`src/rtl/rr_byte_arbiter.sv`:
```
// Round-robin arbiter sharing one registered byte channel among NUM_REQ requesters.
// Each grant lasts until the requester's last beat or MAX_BURST beats, whichever comes first.
module rr_byte_arbiter #(
  parameter int NUM_REQ   = 4,
  parameter int DATA_W    = 8,
  parameter int MAX_BURST = 4
) (
  input  logic                       clk,
  input  logic                       reset,
  input  logic [NUM_REQ-1:0]         req_valid,
  input  logic [DATA_W-1:0]          req_data [0:NUM_REQ-1],
  input  logic [NUM_REQ-1:0]         req_last,
  output logic [NUM_REQ-1:0]         req_ready,
  output logic                       out_valid,
  output logic [DATA_W-1:0]          out_data,
  output logic [$clog2(NUM_REQ)-1:0] out_src,
  output logic                       out_last,
  input  logic                       out_ready
);
  localparam int SRC_W = $clog2(NUM_REQ);
  localparam int CNT_W = $clog2(MAX_BURST + 1);

  typedef enum logic {IDLE, XFER} state_t;

  state_t           state;
  logic [SRC_W-1:0] ptr_reg;
  logic [SRC_W-1:0] grant_reg;
  logic [CNT_W-1:0] beat_cnt_reg;

  logic             slot_free;
  logic             accept;
  logic             final_beat;
  logic [SRC_W-1:0] arb_idx;
  logic             arb_hit;

  assign slot_free  = !out_valid || out_ready;
  assign accept     = (state == XFER) && req_valid[grant_reg] && slot_free;
  assign final_beat = req_last[grant_reg] || (beat_cnt_reg == CNT_W'(MAX_BURST - 1));

  // Scan starts just past the last-served requester, so it gets lowest priority.
  always_comb begin
    logic [SRC_W-1:0] idx;
    arb_idx = '0;
    arb_hit = 1'b0;
    idx     = '0;
    for (int k = 1; k <= NUM_REQ; k++) begin
      idx = SRC_W'((int'(ptr_reg) + k) % NUM_REQ);
      if (!arb_hit && req_valid[idx]) begin
        arb_hit = 1'b1;
        arb_idx = idx;
      end
    end
  end

  for (genvar gi = 0; gi < NUM_REQ; gi++) begin : g_ready
    assign req_ready[gi] = (state == XFER) && (grant_reg == SRC_W'(gi)) && slot_free;
  end

  always_ff @(posedge clk) begin
    if (reset) begin
      state        <= IDLE;
      ptr_reg      <= SRC_W'(NUM_REQ - 1);
      grant_reg    <= '0;
      beat_cnt_reg <= '0;
      out_valid    <= 1'b0;
      out_data     <= '0;
      out_src      <= '0;
      out_last     <= 1'b0;
    end else begin
      // A pop and an accept in the same cycle keep out_valid high with fresh data.
      if (accept) begin
        out_valid    <= 1'b1;
        out_data     <= req_data[grant_reg];
        out_src      <= grant_reg;
        out_last     <= final_beat;
        beat_cnt_reg <= beat_cnt_reg + CNT_W'(1);
      end else if (out_ready) begin
        out_valid <= 1'b0;
      end

      case (state)
        IDLE: begin
          if (arb_hit) begin
            grant_reg    <= arb_idx;
            beat_cnt_reg <= '0;
            state        <= XFER;
          end
        end
        XFER: begin
          if (accept && final_beat) begin
            ptr_reg <= grant_reg;
            state   <= IDLE;
          end
        end
        default: state <= state_t'('x);
      endcase
    end
  end

  a_ready_onehot0: assert property (@(posedge clk) disable iff (reset) $onehot0(req_ready));
  a_ready_idle: assert property (@(posedge clk) disable iff (reset)
    (state == IDLE) |-> (req_ready == '0));
  a_out_stable: assert property (@(posedge clk) disable iff (reset)
    (out_valid && !out_ready) |=> $stable({out_valid, out_data, out_src, out_last}));

endmodule
```
`config.mk`:
```
export PLATFORM = asap7
export DESIGN_NAME = rr_byte_arbiter
export DESIGN_NICKNAME = d
export VERILOG_FILES = /design/src/rtl/rr_byte_arbiter.sv
export SDC_FILE = /design/constraint.sdc
export NUM_CORES = 1
export LEC_CHECK = 0
export BUFFER_PORTS_ARGS = -buffer_cell BUFx2_ASAP7_75t_R
export CAP_MARGIN = 10
export CORE_MARGIN = 1.5
export CORE_UTILIZATION = 52
export CORNER = TC
export CTS_BUF_LIST = BUFx4_ASAP7_75t_R
export DETAILED_ROUTE_END_ITERATION = 12
export GPL_TIMING_DRIVEN = 0
export MAX_ROUTING_LAYER = M5
export PLACE_DENSITY = 0.84
export SLEW_MARGIN = 20
export SYNTH_ARGS = -nofsm -noshare
export SYNTH_HDL_FRONTEND = slang
export SYNTH_SLANG_ARGS = --single-unit
```
`constraint.sdc`:
```
# times in ps, capacitances in fF
create_clock -name clk -period 400 [get_ports clk]
set_clock_uncertainty 20 [all_clocks]
set_input_delay 60 -clock clk [delete_from_list [all_inputs] [get_ports clk]]
set_output_delay 60 -clock clk [all_outputs]
set_load 3 [all_outputs]
```
==> results of run 1 <==
==> cell usage in the layout (no fill, tap or decap), types with 4 or more instances in the layout <==
cell type and n:
AND2x2_ASAP7_75t_R 24, AO21x1_ASAP7_75t_R 21, AOI21x1_ASAP7_75t_R 4, BUFx2_ASAP7_75t_R 65
DFFHQNx1_ASAP7_75t_R 20, INVx1_ASAP7_75t_R 20, NAND2x1_ASAP7_75t_R 18, NOR2x1_ASAP7_75t_R 6
OA211x2_ASAP7_75t_R 16, OA21x2_ASAP7_75t_R 12, OR2x2_ASAP7_75t_R 11
==> cell families after synthesis <==
logic type | count (synthesis) | synth area share
buf+inv | 31 | 0.0883
compound gates | 62 | 0.326
xor+xnor | 1 | 0.00777
simple gates | 69 | 0.295
flops | 20 | 0.282
==> per-stage QoR <==
stage               utilization  power (uW)  hold slack [ps]  setup WS, ps
floorplan                     -         191             35.3           101
global placement          0.703         218             48.5          84.3
detailed placement        0.703         219             50.2          82.1
CTS                       0.713         249             2.26          28.8
global route              0.713         257             2.32          17.3
finish                    0.713         248             2.52          27.8
==> power by group through the flow <==
stage / Combinational, uW / Clock [uW] / Sequential (uW)
global route: 135 / 34.1 / 88.7
finish: 128 / 32.7 / 87.8
floorplan: 102 / 0 / 89.1
detailed placement: 128 / 0 / 90.3
global placement: 128 / 0 / 90.4
CTS: 129 / 32.8 / 87.8
==> area by class of cell <==
class | instances | area [um^2] | area share
Clock inverter | 1 | 0.0583 | 0.00220
Tap cell | 44 | 1.28 | 0.0484
Clock buffer | 3 | 0.306 | 0.0115
Multi-Input combinational cell | 132 | 13.0 | 0.490
Inverter | 21 | 0.933 | 0.0352
Sequential cell | 20 | 5.83 | 0.220
Buffer | 10 | 0.889 | 0.0335
Timing Repair Buffer | 58 | 4.23 | 0.159
==> final timing paths <==
| kind | start | end | cells after the start | slack (ps) |
|---|---|---|---|---|
| worst min-delay path | reset | state | 2 | 3 |
| worst min register to register | beat_cnt_reg[2] | beat_cnt_reg[2] | 2 | 51 |
| worst max-delay path | grant_reg[0] | req_ready[1] | 6 | 28 |
| worst max register to register | grant_reg[1] | beat_cnt_reg[0] | 6 | 82 |
==> layer usage <==
layer,GRT usage,share of wire,up-vias,wire [um]
M7,-,0,-,0
M6,-,0,0,0
M5,0.0415,0.094,0,41
M4,0.0210,0.082,33,36
M3,0.103,0.41,102,180
M2,0.137,0.41,843,179
M1,-,-,741,-
==> impl_metrics.env, run 1 <==
export IMPL_internal_power_uw=160
export IMPL_p_comb_frac=0.514
export IMPL_max_slew_margin_rel=0.801
export IMPL_cp_required_ps=320
export IMPL_chipWidth_um=9.30
export IMPL_postLayoutCellArea_um2=26.5
export IMPL_synthToLayoutAreaGrowth_pct=28.5
export IMPL_yosys_register_bits=20
export IMPL_global_route_usage_total=0.0796
export IMPL_fmax_mhz=2690
export IMPL_dp_hpwl_um=369
export IMPL_crit_top_cell="BUFx2_ASAP7_75t_R"
export IMPL_instances_no_fill=289
export IMPL_report_final_slew_viol_count=0
export IMPL_post_synth_num_cell_types=24
export IMPL_ir_worst_vdd_uv=3490
export IMPL_cp_launch_type="register"
export IMPL_cell_count_after_synthesis=183
export IMPL_power_switching_uw=87.9
export IMPL_hold_class="primary input to register"
export IMPL_fraction_of_power_consumed_by_sequential_logic=0.354
export IMPL_critPathMaxFanout=10
export IMPL_timing_critical_path_arrival_ps=292
export IMPL_critPathKind="register to output pin"
export IMPL_floorplan_initialDensity=0.555
export IMPL_gr_total_overflow=0
export IMPL_finalSetupViolCount=0
export IMPL_placement_io_buffers=58
export IMPL_place_area_um2=26.2
export IMPL_proportion_of_synthesized_chip_area_in_sequential_cells=0.282
export IMPL_ys_flop_type="DFFHQNx1_ASAP7_75t_R"
export IMPL_routed_wire_length_per_instance_um=1.51
export IMPL_syn_area_um2=20.6
export IMPL_fin_setup_tns_ps=0
export IMPL_grt_start_max_net_pins=12
export IMPL_cell_with_the_most_instances_after_synthesis="AND2x2_ASAP7_75t_R"
export IMPL_ctsLongestPathBuffers=2
export IMPL_hold_buffers=0
export IMPL_cts_htree_levels=1
export IMPL_clk_insertion_delay_late_ps=52
export IMPL_final_min_clock_period_ps=372
export IMPL_dieHeight_um=9.30
export IMPL_final_fill_count=223
export IMPL_net_switching_fraction_of_the_power=0.354
export IMPL_rows=22
export IMPL_power_share_clock=0.132
export IMPL_synthArstFlopShare=0
export IMPL_vias=1719
export IMPL_post_synthesis_cell_type_with_the_largest_combined_area="DFFHQNx1_ASAP7_75t_R"
export IMPL_diodes=0
export IMPL_final_layout_size_suffix_gt1_frac=0.571
export IMPL_grt_setup_unrepaired="false"
export IMPL_final_hold_viol_count=0
export IMPL_critical_path_slowest_cell="DFFHQNx1_ASAP7_75t_R"
export IMPL_core_area_um2=37.2
export IMPL_p_leak_uw=0.0231
export IMPL_cts_made_buffers=3
export IMPL_cts_root_buf="BUFx4_ASAP7_75t_R"
export IMPL_detailedRoute_firstIterationViolations=37
export IMPL_cts_resized=0
export IMPL_grt_pass1_vias=1751
export IMPL_drt_pass_1_iters=4
export IMPL_clk_pin_slew_ps=23
export IMPL_first_pass_grt_wire_length_um=713
export IMPL_place_inst=285
export IMPL_synth_top_cells_by_count="AND2x2_ASAP7_75t_R, AO21x1_ASAP7_75t_R, DFFHQNx1_ASAP7_75t_R, INVx1_ASAP7_75t_R, NAND2x1_ASAP7_75t_R"
export IMPL_gp_congestion=0.558
export IMPL_transition_time_of_the_tightest_slew_check_pin_ps=63.5
export IMPL_status="finished clean"
export IMPL_max_cap_violations=0
export IMPL_min_period_over_period=0.930
export IMPL_ioPinCount=59
export IMPL_cp_cell_sequence="BUFx6f -> BUFx2 -> INVx2 -> BUFx2 -> AND3x1 -> BUFx2"
export IMPL_critPathMaxStageDelay_ps=64
export IMPL_ys_top_cells_by_area="DFFHQNx1_ASAP7_75t_R, AND2x2_ASAP7_75t_R, OA211x2_ASAP7_75t_R"
export IMPL_largest_delay_share_family_worst_path="buffers and inverters"
export IMPL_route_antenna_remaining_nets=0
export IMPL_setup_worst_path_end_class="output pin"
export IMPL_largest_reg_flops=8
export IMPL_synth_warnings=1
export IMPL_yosys_area_top_type_share=0.282
export IMPL_cp_num_buf_inv=5
export IMPL_post_route_drc_count=0
export IMPL_post_synth_cell_area_avg_um2=0.113
export IMPL_fp_dieArea_um2=86.5
export IMPL_drt_total_wl_um=437
export IMPL_cts_tree="built"
export IMPL_power_density_mw_per_mm2=9360
export IMPL_mappedNetlistNets=226
export IMPL_cts_setup_buffers=0
export IMPL_clock_sink_count=20
export IMPL_avgViaCountPerCell=5.95
export IMPL_nets=289
No activity file was read; power rests on OpenSTA's default activity.
==> inputs of run 2 (changes only) <==
GPL_TIMING_DRIVEN = default   (was 0)
==> run 2 against run 1 <==
Hold slack got worse by 1.2 ps. Worst setup slack improved by 17 ps. Sequential share of layout area increased by 0.37 points. Maximum frequency increased by 4.9%. Critical path depth decreased by 2. Global-route usage increased by 0.10 points. Clock power increased by 5%. Die area unchanged. Power decreased by 1.0%. Largest cell class unchanged.
==> impl_metrics.env, run 2 (synthesis gave the netlist of run 1 again) <==
export IMPL_core_area_um2=37.2
export IMPL_vias=1754
export IMPL_grt_pass1_vias=1722
export IMPL_ir_worst_vdd_uv=2770
export IMPL_diodes=0
export IMPL_drt_pass_1_iters=2
export IMPL_dp_worst_setup_slack_ps=68.9
export IMPL_nets=284
export IMPL_cp_num_buf_inv=3
export IMPL_global_route_usage_total=0.0806
export IMPL_cts_root_buf="BUFx4_ASAP7_75t_R"
export IMPL_critical_path_slowest_cell="DFFHQNx1_ASAP7_75t_R"
export IMPL_drt_total_wl_um=445
export IMPL_cts_tree="built"
export IMPL_fmax_mhz=2820
export IMPL_cp_launch_type="register"
export IMPL_final_hold_viol_count=0
export IMPL_largest_reg_flops=8
export IMPL_timing_critical_path_arrival_ps=275
export IMPL_critPathKind="register to output pin"
export IMPL_fp_dieArea_um2=86.5
export IMPL_final_layout_size_suffix_gt1_frac=0.563
export IMPL_rows=22
export IMPL_fin_setup_tns_ps=0
export IMPL_chipWidth_um=9.30
export IMPL_critPathMaxStageDelay_ps=85
export IMPL_detailedRoute_firstIterationViolations=37
export IMPL_p_leak_uw=0.0225
export IMPL_cts_setup_buffers=0
export IMPL_cp_cell_sequence="BUFx3 -> INVx2 -> AND3x1 -> BUFx2"
export IMPL_placement_io_buffers=58
export IMPL_min_period_over_period=0.887
export IMPL_setup_worst_path_end_class="output pin"
export IMPL_ioPinCount=59
export IMPL_hold_worst_slack_ps=1.32
export IMPL_power_density_mw_per_mm2=9420
export IMPL_hold_class="primary input to register"
export IMPL_max_slew_margin_rel=0.646
export IMPL_first_pass_grt_wire_length_um=721
export IMPL_setup_ws_ps=45.1
export IMPL_cp_required_ps=320
export IMPL_dieHeight_um=9.30
export IMPL_avgViaCountPerCell=6.18
export IMPL_final_common_cell="BUFx2_ASAP7_75t_R"
export IMPL_synthToLayoutAreaGrowth_pct=26.3
export IMPL_multi_input_area_um2=13.0
export IMPL_hold_buffers=0
export IMPL_status="finished clean"
export IMPL_layout_area_seq_um2=5.83
export IMPL_grt_use_m3=0.106
export IMPL_dp_hpwl_um=361
export IMPL_finalCoreUtilization=0.701
export IMPL_critPathMaxFanout=19
export IMPL_floorplan_initialDensity=0.555
export IMPL_largest_delay_share_family_worst_path="buffers and inverters"
export IMPL_grt_busiest_layer="M2"
export IMPL_post_route_drc_count=0
export IMPL_final_min_clock_period_ps=355
export IMPL_grt_setup_unrepaired="false"
export IMPL_groute_layer_m4_usage=0.0135
export IMPL_max_cap_violations=0
export IMPL_grtUsagem2=0.143
export IMPL_gr_total_overflow=0
export IMPL_clk_pin_slew_ps=24
export IMPL_transition_time_of_the_tightest_slew_check_pin_ps=113
export IMPL_report_final_slew_viol_count=0
export IMPL_route_antenna_remaining_nets=0
export IMPL_layout_common_cells="BUFx2_ASAP7_75t_R, AND2x2_ASAP7_75t_R, AO21x1_ASAP7_75t_R"
export IMPL_final_fill_count=210
export IMPL_clk_insertion_delay_late_ps=52
export IMPL_finalSetupViolCount=0
export IMPL_cts_htree_levels=1
export IMPL_routed_wire_length_per_instance_um=1.57
export IMPL_grt_start_max_net_pins=28
export IMPL_ctsLongestPathBuffers=2
export IMPL_gp_congestion=0.556
export IMPL_cts_resized=0
export IMPL_clock_sink_count=20
export IMPL_cts_made_buffers=3
## run 2: per-layer routing
metal / wire, um / share of wire
M7: 0 / 0
M6: 0 / 0
M4: 28 / 0.063
M5: 39 / 0.088
M3: 190 / 0.43
M2: 186 / 0.42
## run 2: path summary, 6_finish.rpt
| check | startpoint | to | slack, ps | cells past startpoint |
|---|---|---|---|---|
| min reg2reg | beat_cnt_reg[2] | beat_cnt_reg[2] | 50 | 2 |
| min | reset | state | 1 | 2 |
| max reg2reg | grant_reg[0] | beat_cnt_reg[2] | 72 | 6 |
| max | grant_reg[0] | req_ready[1] | 45 | 4 |
## run 2: where the power goes
part           switching, uW  total [uW]  internal [uW]
clock network           19.5        34.2           14.7
registers               12.1        89.8           77.6
logic                   56.4         122           65.3
total                   88.1         246            158
## run 2: per-stage QoR
step	power, uW	std cells	instance area, um^2
finish	246	284	26.1
global route	254	284	26.1
CTS	246	284	26.1
detailed placement	214	280	25.7
global placement	214	280	25.7
floorplan	191	183	20.6
## run 2: layout make-up
type / count / area share
Multi-Input combinational cell: 132 / 0.498
Sequential cell: 20 / 0.224
Timing Repair Buffer: 63 / 0.179
Tap cell: 44 / 0.0492
Inverter: 21 / 0.0358
Clock buffer: 3 / 0.0117
Clock inverter: 1 / 0.00279
==> inputs of run 3 (changes only) <==
CORE_MARGIN = 2   (was 1.5)
GPL_TIMING_DRIVEN = 0   (was default)
==> run 3 against run 2 <==
Power grew 0.42%. Core utilization grew 1.6 points. Clock-buffer cell count is the same. Largest cell class unchanged. Flip-flop and latch count is the same. Sequential power shrank 2%. Worst setup slack lost 17 ps. Critical path depth grew 2. Non-clock buffer count grew 5. Highest routed layer unchanged. First-iteration DRC count shrank 2.7%.
==> impl_metrics.env, run 3 (synthesis gave the netlist of run 1 again) <==
export IMPL_grt_setup_unrepaired="false"
export IMPL_cp_required_ps=320
export IMPL_cts_htree_levels=1
export IMPL_dieHeight_um=10.3
export IMPL_largest_reg_flops=8
export IMPL_min_period_over_period=0.929
export IMPL_ctsLongestPathBuffers=2
export IMPL_cp_launch_type="register"
export IMPL_fp_dieArea_um2=106
export IMPL_final_min_clock_period_ps=372
export IMPL_cts_setup_buffers=0
export IMPL_whs_endpoint="state"
export IMPL_nets=289
export IMPL_reg2reg_from="grant_reg[1]"
export IMPL_critPathMaxFanout=10
export IMPL_drt_pass_1_iters=2
export IMPL_postLayoutCellArea_um2=26.5
export IMPL_hold_buffers=0
export IMPL_dp_hpwl_um=408
export IMPL_multi_input_area_um2=13.0
export IMPL_gr_total_overflow=0
export IMPL_final_layout_size_suffix_gt1_frac=0.570
export IMPL_status="finished clean"
export IMPL_core_area_um2=36.9
export IMPL_critPathKind="register to output pin"
export IMPL_setup_ws_ps=28.3
export IMPL_timing_critical_path_arrival_ps=292
export IMPL_global_route_usage_total=0.0717
export IMPL_grt_busiest_layer="M2"
export IMPL_worst_hold_stages=2
export IMPL_hold_worst_slack_ps=3.42
export IMPL_place_area_um2=26.2
export IMPL_dp_worst_setup_slack_ps=81.2
export IMPL_gp_congestion=0.577
export IMPL_diodes=0
export IMPL_clk_pin_slew_ps=21
export IMPL_cts_made_buffers=3
export IMPL_setup_worst_path_end_class="output pin"
export IMPL_p_leak_uw=0.0231
export IMPL_drt_total_wl_um=485
export IMPL_max_slew_margin_rel=0.801
export IMPL_cts_root_buf="BUFx4_ASAP7_75t_R"
export IMPL_grtUsagem2=0.111
export IMPL_power_density_mw_per_mm2=9330
export IMPL_final_hold_viol_count=0
export IMPL_routed_wire_length_per_instance_um=1.68
export IMPL_ioPinCount=59
export IMPL_rows=22
export IMPL_cts_tree="built"
export IMPL_crit_reg2reg_capture="beat_cnt_reg[0]"
export IMPL_report_final_slew_viol_count=0
export IMPL_avgViaCountPerCell=6.16
export IMPL_layout_area_seq_um2=5.83
export IMPL_clock_sink_count=20
export IMPL_layout_common_cells="BUFx2_ASAP7_75t_R, AND2x2_ASAP7_75t_R, AO21x1_ASAP7_75t_R"
export IMPL_first_pass_grt_wire_length_um=770
export IMPL_route_antenna_remaining_nets=0
export IMPL_worstSetupStartpoint="grant_reg[0]"
export IMPL_hold_wc_startpoint="reset"
export IMPL_final_common_cell="BUFx2_ASAP7_75t_R"
export IMPL_report_power_total_uw=247
export IMPL_post_route_drc_count=0
export IMPL_ir_worst_vdd_uv=2620
export IMPL_vias=1774
export IMPL_grt_start_max_net_pins=11
export IMPL_fin_setup_tns_ps=0
export IMPL_transition_time_of_the_tightest_slew_check_pin_ps=63.7
export IMPL_hold_class="primary input to register"
export IMPL_reg2reg_setup_slack_ps=83
export IMPL_groute_layer_m4_usage=0.0163
export IMPL_finalSetupViolCount=0
export IMPL_clk_insertion_delay_late_ps=51
export IMPL_placement_io_buffers=58
export IMPL_synthToLayoutAreaGrowth_pct=28.2
export IMPL_max_cap_violations=0
export IMPL_grt_pass1_vias=1740
export IMPL_cts_resized=0
export IMPL_r2r_worst_path_cells=6
export IMPL_chipWidth_um=10.3
export IMPL_detailedRoute_firstIterationViolations=36
export IMPL_grt_use_m3=0.0937
export IMPL_final_fill_count=225
export IMPL_floorplan_initialDensity=0.560
export IMPL_fmax_mhz=2690
[run 3: cell types whose count changed in the layout (fill, tap and decap cells not counted), sizes merged]
cell,delta
BUF,+5
INV,-1
[run 3: how the worst max path moves through the flow]
stage,slack (ps),depth (start not counted),to
2_1_floorplan,101,6,beat_cnt_reg[0]
3_3_place_gp,84,6,beat_cnt_reg[0]
3_5_place_dp,81,6,beat_cnt_reg[0]
4_1_cts,28,6,req_ready[1]
5_1_grt,17,6,req_ready[1]
6_report,28,6,req_ready[1]
[run 3: final cells by class]
| type | instances | area share |
|---|---|---|
| well taps | 44 | 0.0485 |
| clock buffers | 3 | 0.0116 |
| multi-input cells | 132 | 0.491 |
| repair buffers | 58 | 0.160 |
| flip-flops and latches | 20 | 0.220 |
| plain buffers | 10 | 0.0336 |
| inverters | 21 | 0.0353 |
[run 3: power breakdown]
group / total, uW / switching [uW] / internal (uW) / leakage, uW
sequential: 87.9 / 10.1 / 77.7 / 0.00446
combinational: 128 / 60.0 / 68.4 / 0.0183
clock: 30.6 / 16.9 / 13.7 / 0.000358
total: 247 / 87.0 / 160 / 0.0231
[run 3: critical path, cell delays in order, from the launching register on]
cell and delay, ps:
DFFHQNx1_ASAP7_75t_R 62, BUFx6f_ASAP7_75t_R 28, BUFx2_ASAP7_75t_R 30, INVx2_ASAP7_75t_R 25, BUFx2_ASAP7_75t_R 39, AND3x1_ASAP7_75t_R 29
BUFx2_ASAP7_75t_R 24
[run 3: per-stage QoR]
stage                util  cells
CTS                 0.717    288
global placement    0.709    285
finish              0.717    288
floorplan               -    183
detailed placement  0.709    285
global route        0.717    288
[run 3: layer usage]
| metal | part of all wire | routed length, um |
|---|---|---|
| M4 | 0.078 | 38 |
| M7 | 0 | 0 |
| M2 | 0.39 | 187 |
| M3 | 0.40 | 196 |
| M6 | 0 | 0 |
| M5 | 0.13 | 63 |
